--- src/rtl/sdram_pkg.sv ---
// Shared definitions for the SDRAM command-bus arbiter: command encodings,
// arbiter state encoding, default bus widths and the grant priority helper.
package sdram_pkg;

  localparam int ADDR_W_DEF = 13;
  localparam int BA_W_DEF   = 2;

  // {cs_n, ras_n, cas_n, we_n}
  localparam logic [3:0] CMD_MREG      = 4'b0000;
  localparam logic [3:0] CMD_AREF      = 4'b0001;
  localparam logic [3:0] CMD_PRECHARGE = 4'b0010;
  localparam logic [3:0] CMD_ACTIVE    = 4'b0011;
  localparam logic [3:0] CMD_WRITE     = 4'b0100;
  localparam logic [3:0] CMD_READ      = 4'b0101;
  localparam logic [3:0] CMD_BSTOP     = 4'b0110;
  localparam logic [3:0] CMD_NOP       = 4'b0111;

  typedef enum logic [2:0] {
    ST_IDLE  = 3'd0,
    ST_ARBIT = 3'd1,
    ST_AREF  = 3'd2,
    ST_WRITE = 3'd3,
    ST_READ  = 3'd4
  } arb_state_t;

  typedef enum logic [1:0] {
    GNT_NONE  = 2'd0,
    GNT_AREF  = 2'd1,
    GNT_WRITE = 2'd2,
    GNT_READ  = 2'd3
  } grant_t;

  // Refresh always wins; write beats read unless wr_first is low and a read
  // is also waiting (wr_first is tied high when fairness is compiled out).
  function automatic grant_t pick_grant(input logic aref, input logic wr,
                                        input logic rd, input logic wr_first);
    grant_t g;
    g = GNT_NONE;
    if (aref)
      g = GNT_AREF;
    else if (wr && (!rd || wr_first))
      g = GNT_WRITE;
    else if (rd)
      g = GNT_READ;
    return g;
  endfunction

endpackage

--- src/rtl/sdram_arbit_if.sv ---
// Engine-side and SDRAM-pin-side signals of the command-bus arbiter.
// slave: the arbiter; master: the engines / environment driving it.
interface sdram_arbit_if
  import sdram_pkg::*;
#(
  parameter int ADDR_W = ADDR_W_DEF,
  parameter int BA_W   = BA_W_DEF
) ();

  logic              init_end;
  logic [3:0]        init_cmd;
  logic [BA_W-1:0]   init_ba;
  logic [ADDR_W-1:0] init_addr;

  logic              aref_req;
  logic              aref_end;
  logic [3:0]        aref_cmd;
  logic [BA_W-1:0]   aref_ba;
  logic [ADDR_W-1:0] aref_addr;

  logic              wr_req;
  logic              wr_end;
  logic [3:0]        wr_cmd;
  logic [BA_W-1:0]   wr_ba;
  logic [ADDR_W-1:0] wr_addr;

  logic              rd_req;
  logic              rd_end;
  logic [3:0]        rd_cmd;
  logic [BA_W-1:0]   rd_ba;
  logic [ADDR_W-1:0] rd_addr;

  logic              aref_en;
  logic              wr_en;
  logic              rd_en;
  logic              sdram_cke;
  logic [3:0]        sdram_cmd;
  logic [BA_W-1:0]   sdram_ba;
  logic [ADDR_W-1:0] sdram_addr;
  logic              op_timeout;

  modport slave (
    input  init_end, init_cmd, init_ba, init_addr,
    input  aref_req, aref_end, aref_cmd, aref_ba, aref_addr,
    input  wr_req, wr_end, wr_cmd, wr_ba, wr_addr,
    input  rd_req, rd_end, rd_cmd, rd_ba, rd_addr,
    output aref_en, wr_en, rd_en,
    output sdram_cke, sdram_cmd, sdram_ba, sdram_addr, op_timeout
  );

  modport master (
    output init_end, init_cmd, init_ba, init_addr,
    output aref_req, aref_end, aref_cmd, aref_ba, aref_addr,
    output wr_req, wr_end, wr_cmd, wr_ba, wr_addr,
    output rd_req, rd_end, rd_cmd, rd_ba, rd_addr,
    input  aref_en, wr_en, rd_en,
    input  sdram_cke, sdram_cmd, sdram_ba, sdram_addr, op_timeout
  );

endinterface

--- src/rtl/sdram_arbit_timer.sv ---
// Operation watchdog: clear/enable counter with a terminal-count flag that
// fires on the last allowed cycle of an operation (count == OP_TIMEOUT-1).
module sdram_arbit_timer #(
  parameter int OP_TIMEOUT = 1023,
  localparam int CNT_W     = $clog2(OP_TIMEOUT + 1)
) (
  input  logic i_sysclk,
  input  logic i_sysrst_n,
  input  logic clr,
  input  logic en,
  output logic tc
);

  localparam logic [CNT_W-1:0] TC_VAL = CNT_W'(OP_TIMEOUT - 1);

  logic [CNT_W-1:0] count_reg;

  // Count cycles while enabled; held at zero whenever cleared.
  always_ff @(posedge i_sysclk) begin
    if (!i_sysrst_n || clr)
      count_reg <= '0;
    else if (en)
      count_reg <= count_reg + CNT_W'(1);
  end

  assign tc = en && (count_reg == TC_VAL);

endmodule

--- src/rtl/sdram_arbit.sv ---
// SDRAM command-bus arbiter: muxes the init, refresh, write and read engines
// onto the SDRAM pins with priority refresh > write > read and a watchdog
// that aborts any operation lasting OP_TIMEOUT cycles.
// Optional: define SDRAM_ARBIT_FAIR_EN to alternate write/read when both wait.
module sdram_arbit
  import sdram_pkg::*;
#(
  parameter int ADDR_W     = ADDR_W_DEF,
  parameter int BA_W       = BA_W_DEF,
  parameter int OP_TIMEOUT = 1023
) (
  input  logic          i_sysclk,
  input  logic          i_sysrst_n,
  sdram_arbit_if.slave  bus
);

  arb_state_t        state_reg;
  logic              aref_en_reg;
  logic              wr_en_reg;
  logic              rd_en_reg;
  logic              op_timeout_reg;

  logic              op_active;
  logic              end_match;
  logic              timer_tc;
  logic              wr_first;
  grant_t            grant;

  logic [3:0]        cmd_mux;
  logic [BA_W-1:0]   ba_mux;
  logic [ADDR_W-1:0] addr_mux;

`ifdef SDRAM_ARBIT_FAIR_EN
  logic last_wr_reg;
  assign wr_first = ~last_wr_reg;
`else
  assign wr_first = 1'b1;
`endif

  assign op_active = (state_reg == ST_AREF) || (state_reg == ST_WRITE) ||
                     (state_reg == ST_READ);
  assign grant     = pick_grant(bus.aref_req, bus.wr_req, bus.rd_req, wr_first);

  // Timer is held at zero outside op states, so it starts from 0 on entry.
  sdram_arbit_timer #(
    .OP_TIMEOUT (OP_TIMEOUT)
  ) u_timer (
    .i_sysclk   (i_sysclk),
    .i_sysrst_n (i_sysrst_n),
    .clr        (~op_active),
    .en         (op_active),
    .tc         (timer_tc)
  );

  // Only the active engine's done pulse ends the current operation.
  always_comb begin
    end_match = 1'b0;
    case (state_reg)
      ST_AREF:  end_match = bus.aref_end;
      ST_WRITE: end_match = bus.wr_end;
      ST_READ:  end_match = bus.rd_end;
      default:  end_match = 1'b0;
    endcase
  end

  // Arbiter FSM with registered one-cycle grants and the sticky timeout flag.
  always_ff @(posedge i_sysclk) begin
    if (!i_sysrst_n) begin
      state_reg      <= ST_IDLE;
      aref_en_reg    <= 1'b0;
      wr_en_reg      <= 1'b0;
      rd_en_reg      <= 1'b0;
      op_timeout_reg <= 1'b0;
`ifdef SDRAM_ARBIT_FAIR_EN
      last_wr_reg    <= 1'b0;
`endif
    end else begin
      aref_en_reg <= 1'b0;
      wr_en_reg   <= 1'b0;
      rd_en_reg   <= 1'b0;
      case (state_reg)
        ST_IDLE: begin
          if (bus.init_end)
            state_reg <= ST_ARBIT;
        end
        ST_ARBIT: begin
          case (grant)
            GNT_AREF: begin
              state_reg   <= ST_AREF;
              aref_en_reg <= 1'b1;
            end
            GNT_WRITE: begin
              state_reg <= ST_WRITE;
              wr_en_reg <= 1'b1;
`ifdef SDRAM_ARBIT_FAIR_EN
              last_wr_reg <= 1'b1;
`endif
            end
            GNT_READ: begin
              state_reg <= ST_READ;
              rd_en_reg <= 1'b1;
`ifdef SDRAM_ARBIT_FAIR_EN
              last_wr_reg <= 1'b0;
`endif
            end
            default: ;
          endcase
        end
        ST_AREF, ST_WRITE, ST_READ: begin
          // A done pulse on the terminal cycle is a normal finish.
          if (end_match) begin
            state_reg <= ST_ARBIT;
          end else if (timer_tc) begin
            state_reg      <= ST_ARBIT;
            op_timeout_reg <= 1'b1;
          end
        end
        default: state_reg <= ST_IDLE;
      endcase
    end
  end

  // Pin mux: init engine while idle, the owning engine during an op, NOP otherwise.
  always_comb begin
    cmd_mux  = CMD_NOP;
    ba_mux   = '0;
    addr_mux = '0;
    case (state_reg)
      ST_IDLE: begin
        cmd_mux  = bus.init_cmd;
        ba_mux   = bus.init_ba;
        addr_mux = bus.init_addr;
      end
      ST_AREF: begin
        cmd_mux  = bus.aref_cmd;
        ba_mux   = bus.aref_ba;
        addr_mux = bus.aref_addr;
      end
      ST_WRITE: begin
        cmd_mux  = bus.wr_cmd;
        ba_mux   = bus.wr_ba;
        addr_mux = bus.wr_addr;
      end
      ST_READ: begin
        cmd_mux  = bus.rd_cmd;
        ba_mux   = bus.rd_ba;
        addr_mux = bus.rd_addr;
      end
      default: begin
        cmd_mux  = CMD_NOP;
        ba_mux   = '0;
        addr_mux = '0;
      end
    endcase
  end

  assign bus.aref_en    = aref_en_reg;
  assign bus.wr_en      = wr_en_reg;
  assign bus.rd_en      = rd_en_reg;
  assign bus.op_timeout = op_timeout_reg;
  assign bus.sdram_cke  = 1'b1;
  assign bus.sdram_cmd  = cmd_mux;
  assign bus.sdram_ba   = ba_mux;
  assign bus.sdram_addr = addr_mux;

endmodule
--- src/flat_wrapper.sv ---
// flat-port wrapper written by rule: the top's interface ports become plain ports
module sdram_arbit_flat import sdram_pkg::*;
#(
  parameter int ADDR_W     = ADDR_W_DEF,
  parameter int BA_W       = BA_W_DEF,
  parameter int OP_TIMEOUT = 1023
)
  (i_sysclk, i_sysrst_n, bus_init_end, bus_init_cmd, bus_init_ba, bus_init_addr, bus_aref_req, bus_aref_end, bus_aref_cmd, bus_aref_ba, bus_aref_addr, bus_wr_req, bus_wr_end, bus_wr_cmd, bus_wr_ba, bus_wr_addr, bus_rd_req, bus_rd_end, bus_rd_cmd, bus_rd_ba, bus_rd_addr, bus_aref_en, bus_wr_en, bus_rd_en, bus_sdram_cke, bus_sdram_cmd, bus_sdram_ba, bus_sdram_addr, bus_op_timeout);
  sdram_arbit_if #(.ADDR_W(ADDR_W), .BA_W(BA_W)) bus_i ();
  input  logic i_sysclk;
  input  logic i_sysrst_n;
  input wire logic [$bits(bus_i.init_end)-1:0] bus_init_end;
  input wire logic [$bits(bus_i.init_cmd)-1:0] bus_init_cmd;
  input wire logic [$bits(bus_i.init_ba)-1:0] bus_init_ba;
  input wire logic [$bits(bus_i.init_addr)-1:0] bus_init_addr;
  input wire logic [$bits(bus_i.aref_req)-1:0] bus_aref_req;
  input wire logic [$bits(bus_i.aref_end)-1:0] bus_aref_end;
  input wire logic [$bits(bus_i.aref_cmd)-1:0] bus_aref_cmd;
  input wire logic [$bits(bus_i.aref_ba)-1:0] bus_aref_ba;
  input wire logic [$bits(bus_i.aref_addr)-1:0] bus_aref_addr;
  input wire logic [$bits(bus_i.wr_req)-1:0] bus_wr_req;
  input wire logic [$bits(bus_i.wr_end)-1:0] bus_wr_end;
  input wire logic [$bits(bus_i.wr_cmd)-1:0] bus_wr_cmd;
  input wire logic [$bits(bus_i.wr_ba)-1:0] bus_wr_ba;
  input wire logic [$bits(bus_i.wr_addr)-1:0] bus_wr_addr;
  input wire logic [$bits(bus_i.rd_req)-1:0] bus_rd_req;
  input wire logic [$bits(bus_i.rd_end)-1:0] bus_rd_end;
  input wire logic [$bits(bus_i.rd_cmd)-1:0] bus_rd_cmd;
  input wire logic [$bits(bus_i.rd_ba)-1:0] bus_rd_ba;
  input wire logic [$bits(bus_i.rd_addr)-1:0] bus_rd_addr;
  output wire logic [$bits(bus_i.aref_en)-1:0] bus_aref_en;
  output wire logic [$bits(bus_i.wr_en)-1:0] bus_wr_en;
  output wire logic [$bits(bus_i.rd_en)-1:0] bus_rd_en;
  output wire logic [$bits(bus_i.sdram_cke)-1:0] bus_sdram_cke;
  output wire logic [$bits(bus_i.sdram_cmd)-1:0] bus_sdram_cmd;
  output wire logic [$bits(bus_i.sdram_ba)-1:0] bus_sdram_ba;
  output wire logic [$bits(bus_i.sdram_addr)-1:0] bus_sdram_addr;
  output wire logic [$bits(bus_i.op_timeout)-1:0] bus_op_timeout;
  assign bus_i.init_end = bus_init_end;
  assign bus_i.init_cmd = bus_init_cmd;
  assign bus_i.init_ba = bus_init_ba;
  assign bus_i.init_addr = bus_init_addr;
  assign bus_i.aref_req = bus_aref_req;
  assign bus_i.aref_end = bus_aref_end;
  assign bus_i.aref_cmd = bus_aref_cmd;
  assign bus_i.aref_ba = bus_aref_ba;
  assign bus_i.aref_addr = bus_aref_addr;
  assign bus_i.wr_req = bus_wr_req;
  assign bus_i.wr_end = bus_wr_end;
  assign bus_i.wr_cmd = bus_wr_cmd;
  assign bus_i.wr_ba = bus_wr_ba;
  assign bus_i.wr_addr = bus_wr_addr;
  assign bus_i.rd_req = bus_rd_req;
  assign bus_i.rd_end = bus_rd_end;
  assign bus_i.rd_cmd = bus_rd_cmd;
  assign bus_i.rd_ba = bus_rd_ba;
  assign bus_i.rd_addr = bus_rd_addr;
  assign bus_aref_en = bus_i.aref_en;
  assign bus_wr_en = bus_i.wr_en;
  assign bus_rd_en = bus_i.rd_en;
  assign bus_sdram_cke = bus_i.sdram_cke;
  assign bus_sdram_cmd = bus_i.sdram_cmd;
  assign bus_sdram_ba = bus_i.sdram_ba;
  assign bus_sdram_addr = bus_i.sdram_addr;
  assign bus_op_timeout = bus_i.op_timeout;
  sdram_arbit #(.ADDR_W(ADDR_W), .BA_W(BA_W), .OP_TIMEOUT(OP_TIMEOUT)) u_core (.i_sysclk(i_sysclk), .i_sysrst_n(i_sysrst_n), .bus(bus_i));
endmodule
--- config.mk ---
export PLATFORM = ihp-sg13g2
export DESIGN_NAME = sdram_arbit_flat
export DESIGN_NICKNAME = d
export VERILOG_FILES = /design/src/rtl/sdram_pkg.sv /design/src/rtl/sdram_arbit_if.sv /design/src/rtl/sdram_arbit_timer.sv /design/src/rtl/sdram_arbit.sv /design/src/flat_wrapper.sv
export SDC_FILE = /design/constraint.sdc
export NUM_CORES = 1
export LEC_CHECK = 0
export BUFFER_PORTS_ARGS = -buffer_cell sg13g2_buf_2
export CAP_MARGIN = 20
export CORE_MARGIN = 17
export CORE_UTILIZATION = 48
export DETAILED_ROUTE_END_ITERATION = 8
export GPL_TIMING_DRIVEN = 0
export PLACE_DENSITY = 0.95
export SLEW_MARGIN = 20
export SYNTH_ARGS = -nofsm -noshare
export SYNTH_HDL_FRONTEND = slang
export SYNTH_SLANG_ARGS = --single-unit
--- constraint.sdc ---
create_clock -name i_sysclk -period 3.5 [get_ports i_sysclk]
set_clock_uncertainty 0.2 [all_clocks]
set_input_delay 0.7 -clock i_sysclk [delete_from_list [all_inputs] [get_ports i_sysclk]]
set_output_delay 0.7 -clock i_sysclk [all_outputs]
set_load 0.05 [all_outputs]
== After elaboration in Yosys (flattened, before gate mapping) ==
Cells that the tools add are included.

* Output and inout port bits: 24
* Bits in registers: 17
* Bits of input ports: 85

* Eq/ne operators: 11
* Reduce and logical (&&, ||, !) cells: 10
* Add/subtract/negate cells: 1
* Muxes and demuxes: 15
* Bitwise logic cells: 2

{| class="wikitable"
|+ Operator list
! kind !! count
|-
| 13-bit one-hot mux with 4 select lines || 1
|-
| 3-bit one-hot mux with 3 select lines || 2
|-
| 4-bit one-hot mux with 4 select lines || 1
|-
| 10-bit by 1-bit adder with 10-bit output, second input constant || 1
|-
| 10-bit == test, second input constant || 1
|-
| 3-bit two-way mux || 3
|-
| 2-bit one-hot mux with 4 select lines || 1
|-
| 3-bit by 2-bit == test with 1-bit output, second input constant || 2
|-
| 2-bit two-way mux || 3
|-
| 3-bit AND reduction || 2
|-
| 2-bit == test, second input constant || 2
|-
| 4-bit by 3-bit != test with 1-bit output, second input constant || 1
|-
| 3-bit by 1-bit == test with 1-bit output, second input constant || 1
|-
| 3-bit == test, second input constant || 1
|-
| 3-bit zero test || 1
|-
| 1-bit logical OR || 3
|-
| 1-bit two-way mux || 3
|-
| 3-bit by 1-bit != test with 1-bit output, second input constant || 1
|-
| 1-bit one-hot mux with 3 select lines || 1
|-
| 3-bit OR reduction || 1
|-
| 2-bit by 1-bit == test with 1-bit output, second input constant || 1
|-
| 2-bit != test, second input constant || 1
|-
| 1-bit inverter || 2
|-
| 2-bit AND reduction || 1
|-
| 2 further kinds || 2
|}

== Longest topological paths before layout ==
Gate-level depths: netlist (run 1).

* Depth in word-level cells: 7
* Depth in mapped cells: 6
* Mapped depth without buffers: 5

== Hierarchy ==
Synthesis (run 1) repeated with hierarchy kept, for this count alone.

* Cell total of the unflattened synthesis: 183
* Area total of the unflattened synthesis: 2408.2 um^2

{| class="wikitable"
|+ By module, submodules not included
! module !! cells each !! sequential area each (um^2) !! area each (um^2) !! times used
|-
| sdram_arbit || 127 || 342.9 || 1453.8 || 1
|-
| sdram_arbit_timer || 56 || 489.9 || 954.4 || 1
|}

== Worst setup path before layout (run 1) ==
Ideal clock, no wire load.

* Path type: input to output
* Start point: input bus_aref_addr[11]
* End point: output bus_sdram_addr[11]
* Data required time: 2.600 ns
* Data arrival time: 1.259 ns
* Setup slack: 1.341 ns
* Stages on the path: 3
* Buffers on the path: 0
* Cell sequence: mux2_1 > a22oi_1 > o21ai_1

* Word-level cells in the longest chain between the ends: 1

{| class="wikitable"
|+ RTL lines
! what !! line !! RTL
|-
| from (decl) || flat_wrapper.sv:20 || <nowiki>input wire logic [$bits(bus_i.aref_addr)-1:0] bus_aref_addr;</nowiki>
|-
| 13-bit one-hot mux with 4 select lines || sdram_arbit.sv:128 || <nowiki>case (state_reg)</nowiki>
|-
| to (decl) || flat_wrapper.sv:37 || <nowiki>output wire logic [$bits(bus_i.sdram_addr)-1:0] bus_sdram_addr;</nowiki>
|}

Every way passes these cells.

== Final worst setup path (run 1) ==
* Start point: register u_core.state_reg[0]
* End point: output bus_sdram_addr[7]

* Word-level cells in the longest chain between the ends: 2

{| class="wikitable"
|+ RTL lines
! what !! line !! RTL
|-
| from (decl) || sdram_arbit.sv:17 || <nowiki>arb_state_t state_reg;</nowiki>
|-
| from (signal assigned) || sdram_arbit.sv:69 || <nowiki>state_reg <= ST_IDLE;</nowiki>
|-
| from (signal assigned) || sdram_arbit.sv:84 || <nowiki>state_reg <= ST_ARBIT;</nowiki>
|-
| from (signal assigned) || sdram_arbit.sv:89 || <nowiki>state_reg <= ST_AREF;</nowiki>
|-
| 3-bit == test (tied with other cells) || sdram_arbit.sv:128 ||
|-
| 13-bit one-hot mux with 4 select lines (*) || sdram_arbit.sv:128 ||
|}

Every way passes the cells marked *; elsewhere a longest branch is shown, timed or not.

==> results of run 1 <==
## worst paths after layout
check / startpoint / to / slack [ps]
min: u_core.u_timer.count_reg[7] / u_core.u_timer.count_reg[7] / 140
max reg2reg: u_core.state_reg[0] / u_core.state_reg[0] / 1890
min reg2reg: u_core.u_timer.count_reg[7] / u_core.u_timer.count_reg[7] / 140
max: u_core.state_reg[0] / bus_sdram_addr[7] / 1020
## critical path, stage by stage, from the launching register on
cell and delay, ps:
dfrbpq_1 170, buf_2 70, buf_1 160, buf_1 150, buf_1 230, buf_1 150, buf_1 190, o21ai_1 120
buf_2 160
## synth_stat cells (all sizes together)
library cell / n / share of area
nand2b: 4 / 0.014
nor2: 24 / 0.069
xnor2: 3 / 0.017
o21ai: 23 / 0.081
nand2: 10 / 0.028
or2: 5 / 0.018
a21oi: 4 / 0.014
nand3b: 2 / 0.0099
xor2: 6 / 0.034
tiehi: 1 / 0.0028
dfrbpq: 17 / 0.32
nand3: 12 / 0.042
mux2: 13 / 0.092
buf: 13 / 0.044
nor3: 2 / 0.0070
a221oi: 1 / 0.0056
nor4: 1 / 0.0042
and4: 1 / 0.0056
and3: 1 / 0.0049
a21o: 3 / 0.015
nand4: 2 / 0.0084
and2: 4 / 0.014
nor2b: 6 / 0.023
inv: 9 / 0.019
a22oi: 25 / 0.11
## cell families after synthesis
| group | count (synthesis) | share of synthesized area |
|---|---|---|
| xor+xnor | 9 | 0.0507 |
| flops | 17 | 0.323 |
| mux | 13 | 0.0915 |
| compound gates | 56 | 0.221 |
| simple gates | 74 | 0.248 |
| buf+inv | 22 | 0.0634 |
| other cells | 1 | 0.00282 |
## per-stage QoR
step / worst slack (ps) / hold slack (ps) / std cells
after floorplan: 1340 / 97.3 / 209
after global placement: 1350 / 120 / 316
after detailed placement: 1230 / 129 / 328
after CTS: 1020 / 139 / 336
after global routing: 893 / 163 / 336
final: 1020 / 136 / 336
## power groups by stage
stage	logic, mW	clock network [mW]	registers [mW]
2_1_floorplan	0.220	0	0.280
3_3_place_gp	0.318	0	0.277
3_5_place_dp	0.333	0	0.278
4_1_cts	0.334	0.103	0.275
5_1_grt	0.360	0.110	0.275
6_report	0.336	0.0990	0.275
## layer usage
layer   part of all wire  global-route usage  up-vias
Metal5                 0                   0        -
Metal2              0.56               0.290      835
Metal4             0.077                   0        0
Metal1                 -                   -      965
Metal3              0.36               0.134      103
## cell type report
cell class,count,area [µm²]
clock inverters,3,16.3
plain buffers,13,114
clock buffers,5,72.6
multi-input cells,152,1570
repair buffers,119,1060
tie cells,18,131
fillers,247,1120
inverters,9,49.0
flip-flops and latches,17,833
==> flow_metrics.env, run 1 <==
export IMPL_drive_gt1_frac=0.348
export IMPL_cts_max_level=2
export IMPL_start_kind="flip-flop"
export IMPL_routed_wirelength_um=8110
export IMPL_leakage_nw=92.0
export IMPL_post_drt_wl_per_cell_um=24.1
export IMPL_wl_metal4_um=622
export IMPL_cts_setup_buffers=0
export IMPL_min_path_type="flip-flop to flip-flop"
export IMPL_grt_max_degree=9
export IMPL_peakVddDrop_mv=2.21
export IMPL_crit_fanout=8
export IMPL_avgViaCountPerCell=5.66
export IMPL_slew_violations=0
export IMPL_synthCells=192
export IMPL_power_internal_uw=454
export IMPL_clk_path_buf_depth=2
export IMPL_wl_metal2_um=4550
export IMPL_period_minus_slack_ps=2480
export IMPL_cts_tree="done"
export IMPL_num_rows=18
export IMPL_hold_buffers=0
export IMPL_worstPathRequired_ps=2600
export IMPL_place_area_um2=3760
export IMPL_netlist_area_um2=2580
export IMPL_grt_pass1_wl_um=12500
export IMPL_max_freq_ghz=0.404
export IMPL_gpl_final_weighted_congestion=0.589
export IMPL_mostFrequentLayoutCells="buf_2 (109), a22oi_1 (25), nor2_1 (23), o21ai_1 (23), buf_1 (22)"
export IMPL_port_buffers=107
export IMPL_pwr_share_seq=0.387
export IMPL_ctsRootBufferMaster="buf_4"
export IMPL_setup_viol=0
export IMPL_gr_total_overflow=0
export IMPL_synth_distinct_cells=29
export IMPL_switchingPower_uw=256
export IMPL_period_share=0.707
export IMPL_die_h_um=107
export IMPL_tightest_slew_ps=233
export IMPL_status="complete, no violations"
export IMPL_routed_via_count=1903
export IMPL_utilization=0.775
export IMPL_initial_core_util=0.519
export IMPL_taps=0
export IMPL_clock_power_share=0.139
export IMPL_antenna_left=0
export IMPL_worstHoldPathCells=2
export IMPL_final_common_cell="buf_2"
export IMPL_setup_tns_ps=0
export IMPL_grt_util_all_layers=0.101
export IMPL_drv_fanout=0
export IMPL_synth_seq_cells=17
export IMPL_grt_pass1_vias=1837
export IMPL_drc=0
export IMPL_cts_num_sinks=17
export IMPL_clock_latency_ps=180
export IMPL_final_nets=420
export IMPL_place_hpwl_um=7060
export IMPL_ios=109
export IMPL_power_switching_share=0.361
export IMPL_finalHoldViolations=0
export IMPL_firstDrtPassIters=4
export IMPL_chipWidth_um=107
export IMPL_reg2reg_depth=8
export IMPL_avgSynthCellArea_um2=13.4
export IMPL_maxCapViolations=0
export IMPL_rsz0062_at_grt="no"
export IMPL_cts_clk_slew_worst_paths_ps=40
export IMPL_largest_reg_flops=10
export IMPL_first_iter_violations=135
export IMPL_power_density_nw_per_um2=185
export IMPL_area_growth_pct=49.3
export IMPL_dr_wl_metal3_um=2940
export IMPL_comb_power_share=0.474
export IMPL_worstSetupPathType="flip-flop to output port"
export IMPL_slew_headroom=0.907
export IMPL_seq_area_frac_synth=0.323
export IMPL_antenna_found_initial=0
export IMPL_numCtsBuffers=5
export IMPL_antennaDiodeCount=0
export IMPL_cp_arrival_ps=1580
export IMPL_yosysWarnings=1
export IMPL_cts_resized_gates=0
export IMPL_stdcell_area_um2=3850
export IMPL_cp_end_kind="output port"
export IMPL_total_power_uw=710
export IMPL_core_area_um2=4960
export IMPL_die_area_um2=11500
Note: power is estimated with default switching activity, not from simulation.
==> inputs of run 2 (changes only) <==
--- a/config.mk
+++ b/config.mk
@@ -5,13 +5,14 @@
 export SDC_FILE = /design/constraint.sdc
 export NUM_CORES = 1
 export LEC_CHECK = 0
+export ABC_AREA = 1
 export BUFFER_PORTS_ARGS = -buffer_cell sg13g2_buf_2
 export CAP_MARGIN = 20
 export CORE_MARGIN = 17
-export CORE_UTILIZATION = 48
+export CORE_UTILIZATION = 43
 export DETAILED_ROUTE_END_ITERATION = 8
 export GPL_TIMING_DRIVEN = 0
-export PLACE_DENSITY = 0.95
+export PLACE_DENSITY = 0.89
 export SLEW_MARGIN = 20
 export SYNTH_ARGS = -nofsm -noshare
 export SYNTH_HDL_FRONTEND = slang
==> constraint.sdc (replaced) <==
create_clock -name i_sysclk -period 2.3 [get_ports i_sysclk]
set_clock_uncertainty 0.2 [all_clocks]
set_input_delay 0.46 -clock i_sysclk [delete_from_list [all_inputs] [get_ports i_sysclk]]
set_output_delay 0.46 -clock i_sysclk [all_outputs]
set_load 0.05 [all_outputs]
==> run 2 against run 1 <==
  * Worst hold slack lost 31 ps
  * Die area shrank 0.16%
  * Sequential share of layout area grew 1.8 points
  * Global-route usage shrank 1.6 points
  * First-iteration DRC count shrank 51%
  * Via count shrank 11%
  * Synthesized cell count shrank 6.8%
  * Synthesized area shrank 11%
  * Combinational power grew to 3.4 times the previous value
  * Cell count shrank 5.1%
  * Non-clock buffer count shrank 11
  * Power grew 150%
  * Largest power group unchanged
==> flow_metrics.env, run 2 <==
export IMPL_slew_violations=0
export IMPL_ctsRootBufferMaster="buf_4"
export IMPL_antennaDiodeCount=0
export IMPL_yosys_top_cells_area="dfrbpq_1 (36%), a22oi_1 (17%), nand2_1 (10%), inv_1 (4.5%), nand3_1 (3.9%)"
export IMPL_cp_end_kind="output port"
export IMPL_grt_max_degree=9
export IMPL_area_growth_pct=54.0
export IMPL_reg2reg_slack_ps=1080
export IMPL_drv_fanout=0
export IMPL_cts_clk_slew_worst_paths_ps=40
export IMPL_finalHoldViolations=0
export IMPL_leakage_nw=109
export IMPL_hold_buffers=0
export IMPL_cp_arrival_ps=1540
export IMPL_cts_num_sinks=17
export IMPL_num_rows=18
export IMPL_routed_via_count=1700
export IMPL_synthDominantCellAreaShare=0.362
export IMPL_yosysWarnings=1
export IMPL_ios=109
export IMPL_ys_top_cells_by_count="a22oi_1 (37), nand2_1 (33), inv_1 (19), dfrbpq_1 (17), nor2_1 (11)"
export IMPL_die_area_um2=11500
export IMPL_gpl_final_weighted_congestion=0.513
export IMPL_gr_total_overflow=0
export IMPL_stdcell_area_um2=3550
export IMPL_yosysMostFrequentCell="a22oi_1"
export IMPL_netlist_area_um2=2300
export IMPL_post_drt_wl_per_cell_um=24.1
export IMPL_place_hpwl_um=6870
export IMPL_multi_input_area_um2=1240
export IMPL_slew_headroom=0.921
export IMPL_avgSynthCellArea_um2=12.9
export IMPL_dr_wl_metal3_um=3070
export IMPL_antenna_found_initial=0
export IMPL_status="complete, no violations"
export IMPL_post_place_ws_ps=241
export IMPL_core_area_um2=4930
export IMPL_maxCapViolations=0
export IMPL_antenna_left=0
export IMPL_power_density_nw_per_um2=498
export IMPL_min_path_type="flip-flop to flip-flop"
export IMPL_fin_ws_ps=101
export IMPL_seqCellArea_um2=833
export IMPL_period_minus_slack_ps=2200
export IMPL_seq_area_frac_synth=0.362
export IMPL_synthCells=179
export IMPL_avgViaCountPerCell=5.33
export IMPL_drive_gt1_frac=0.433
export IMPL_yosys_area_share_simple=0.315
export IMPL_worstSetupPathType="flip-flop to output port"
export IMPL_grt_pass1_wl_um=10500
export IMPL_die_h_um=107
export IMPL_period_share=0.956
export IMPL_yosys_area_top_type="dfrbpq_1"
export IMPL_first_iter_violations=66
export IMPL_taps=0
export IMPL_port_buffers=107
export IMPL_cts_setup_buffers=0
export IMPL_cts_tree="done"
export IMPL_synth_comb_area_leader="simple AND/OR/NAND/NOR gates"
export IMPL_rsz0062_at_grt="no"
export IMPL_firstDrtPassIters=4
export IMPL_routed_wirelength_um=7680
export IMPL_grt_pass1_vias=1673
export IMPL_final_cells=319
export IMPL_grt_util_all_layers=0.0853
export IMPL_ys_flop_type="dfrbpq_1"
export IMPL_largest_reg_flops=10
export IMPL_crit_fanout=8
export IMPL_synth_compound_area_frac=0.222
export IMPL_setup_viol=0
export IMPL_setup_tns_ps=0
export IMPL_synth_seq_cells=17
export IMPL_worstPathRequired_ps=1640
export IMPL_place_area_um2=3460
export IMPL_total_power_mw=1.77
export IMPL_final_nets=403
export IMPL_wl_metal2_um=4320
export IMPL_clk_path_buf_depth=2
export IMPL_placed_cells=311
export IMPL_final_common_cell="buf_2"
export IMPL_mostFrequentLayoutCells="buf_2 (110), a22oi_1 (37), nand2_1 (33), inv_1 (22), tiehi (18)"
export IMPL_synth_xor_area_share=0
export IMPL_cts_max_level=2
export IMPL_initial_core_util=0.467
export IMPL_chipWidth_um=107
export IMPL_max_freq_ghz=0.455
export IMPL_synth_distinct_cells=22
export IMPL_peakVddDrop_mv=6.44
export IMPL_synth_mux_area_frac=0
export IMPL_clock_latency_ps=180
export IMPL_fill_cells=262
export IMPL_wl_metal4_um=290
export IMPL_start_kind="flip-flop"
export IMPL_tightest_slew_ps=199
export IMPL_drc=0
export IMPL_numCtsBuffers=5
==> run 2: cell type report <==
cell class | instances | area share
Clock buffer | 5 | 0.0204
Sequential cell | 17 | 0.235
Buffer | 6 | 0.0261
Inverter | 22 | 0.0373
Tie cell | 18 | 0.0368
Timing Repair Buffer | 115 | 0.291
Clock inverter | 3 | 0.00460
Multi-Input combinational cell | 133 | 0.349
==> run 2: worst max-delay path, stage by stage (launching register included) <==
cell and delay [ps]:
dfrbpq_1 240, nor2_2 130, nand2_1 70, inv_1 50
buf_4 100, buf_1 170, buf_4 160, buf_2 130
a22oi_1 100, nand2_1 60, buf_2 150
==> run 2: cells by family (layout without fill, tap and decap cells) <==
kind of cell,after synthesis,in the layout
compound gates,48,48
buf+inv,28,151
flops,17,17
other cells,1,18
simple gates,85,85
==> run 2: metrics by stage <==
stage,hold slack (ps),utilization
final,105,0.720
after global routing,117,0.720
after CTS,109,0.719
after detailed placement,95.8,0.701
after global placement,85.7,0.689
after floorplan,69.1,-
==> run 2: where the power goes <==
part	total (mW)	switching [mW]	internal (mW)
logic	1.15	0.775	0.370
registers	0.469	0.0233	0.445
clock network	0.154	0.0702	0.0836
==> run 2: routing by layer <==
metal	track usage	vias up	part of all wire
Metal2	0.223	754	0.56
Metal5	0	-	0
Metal1	-	894	-
Metal4	0	0	0.038
Metal3	0.129	52	0.40
==> run 2: final timing paths <==
| check | cells past startpoint | from | endpoint |
|---|---|---|---|
| hold reg to reg | 1 | u_core.u_timer.count_reg[0] | u_core.u_timer.count_reg[0] |
| hold / removal | 1 | u_core.u_timer.count_reg[0] | u_core.u_timer.count_reg[0] |
| setup reg to reg | 9 | u_core.state_reg[0] | u_core.state_reg[0] |
| setup / recovery | 10 | u_core.state_reg[0] | bus_sdram_addr[10] |
==> run 2: timing repair <==
action	in CTS	in global routing
setup endpoints to repair	0	9
endpoints found under the hold margin	0	0
gates resized for setup	0	2
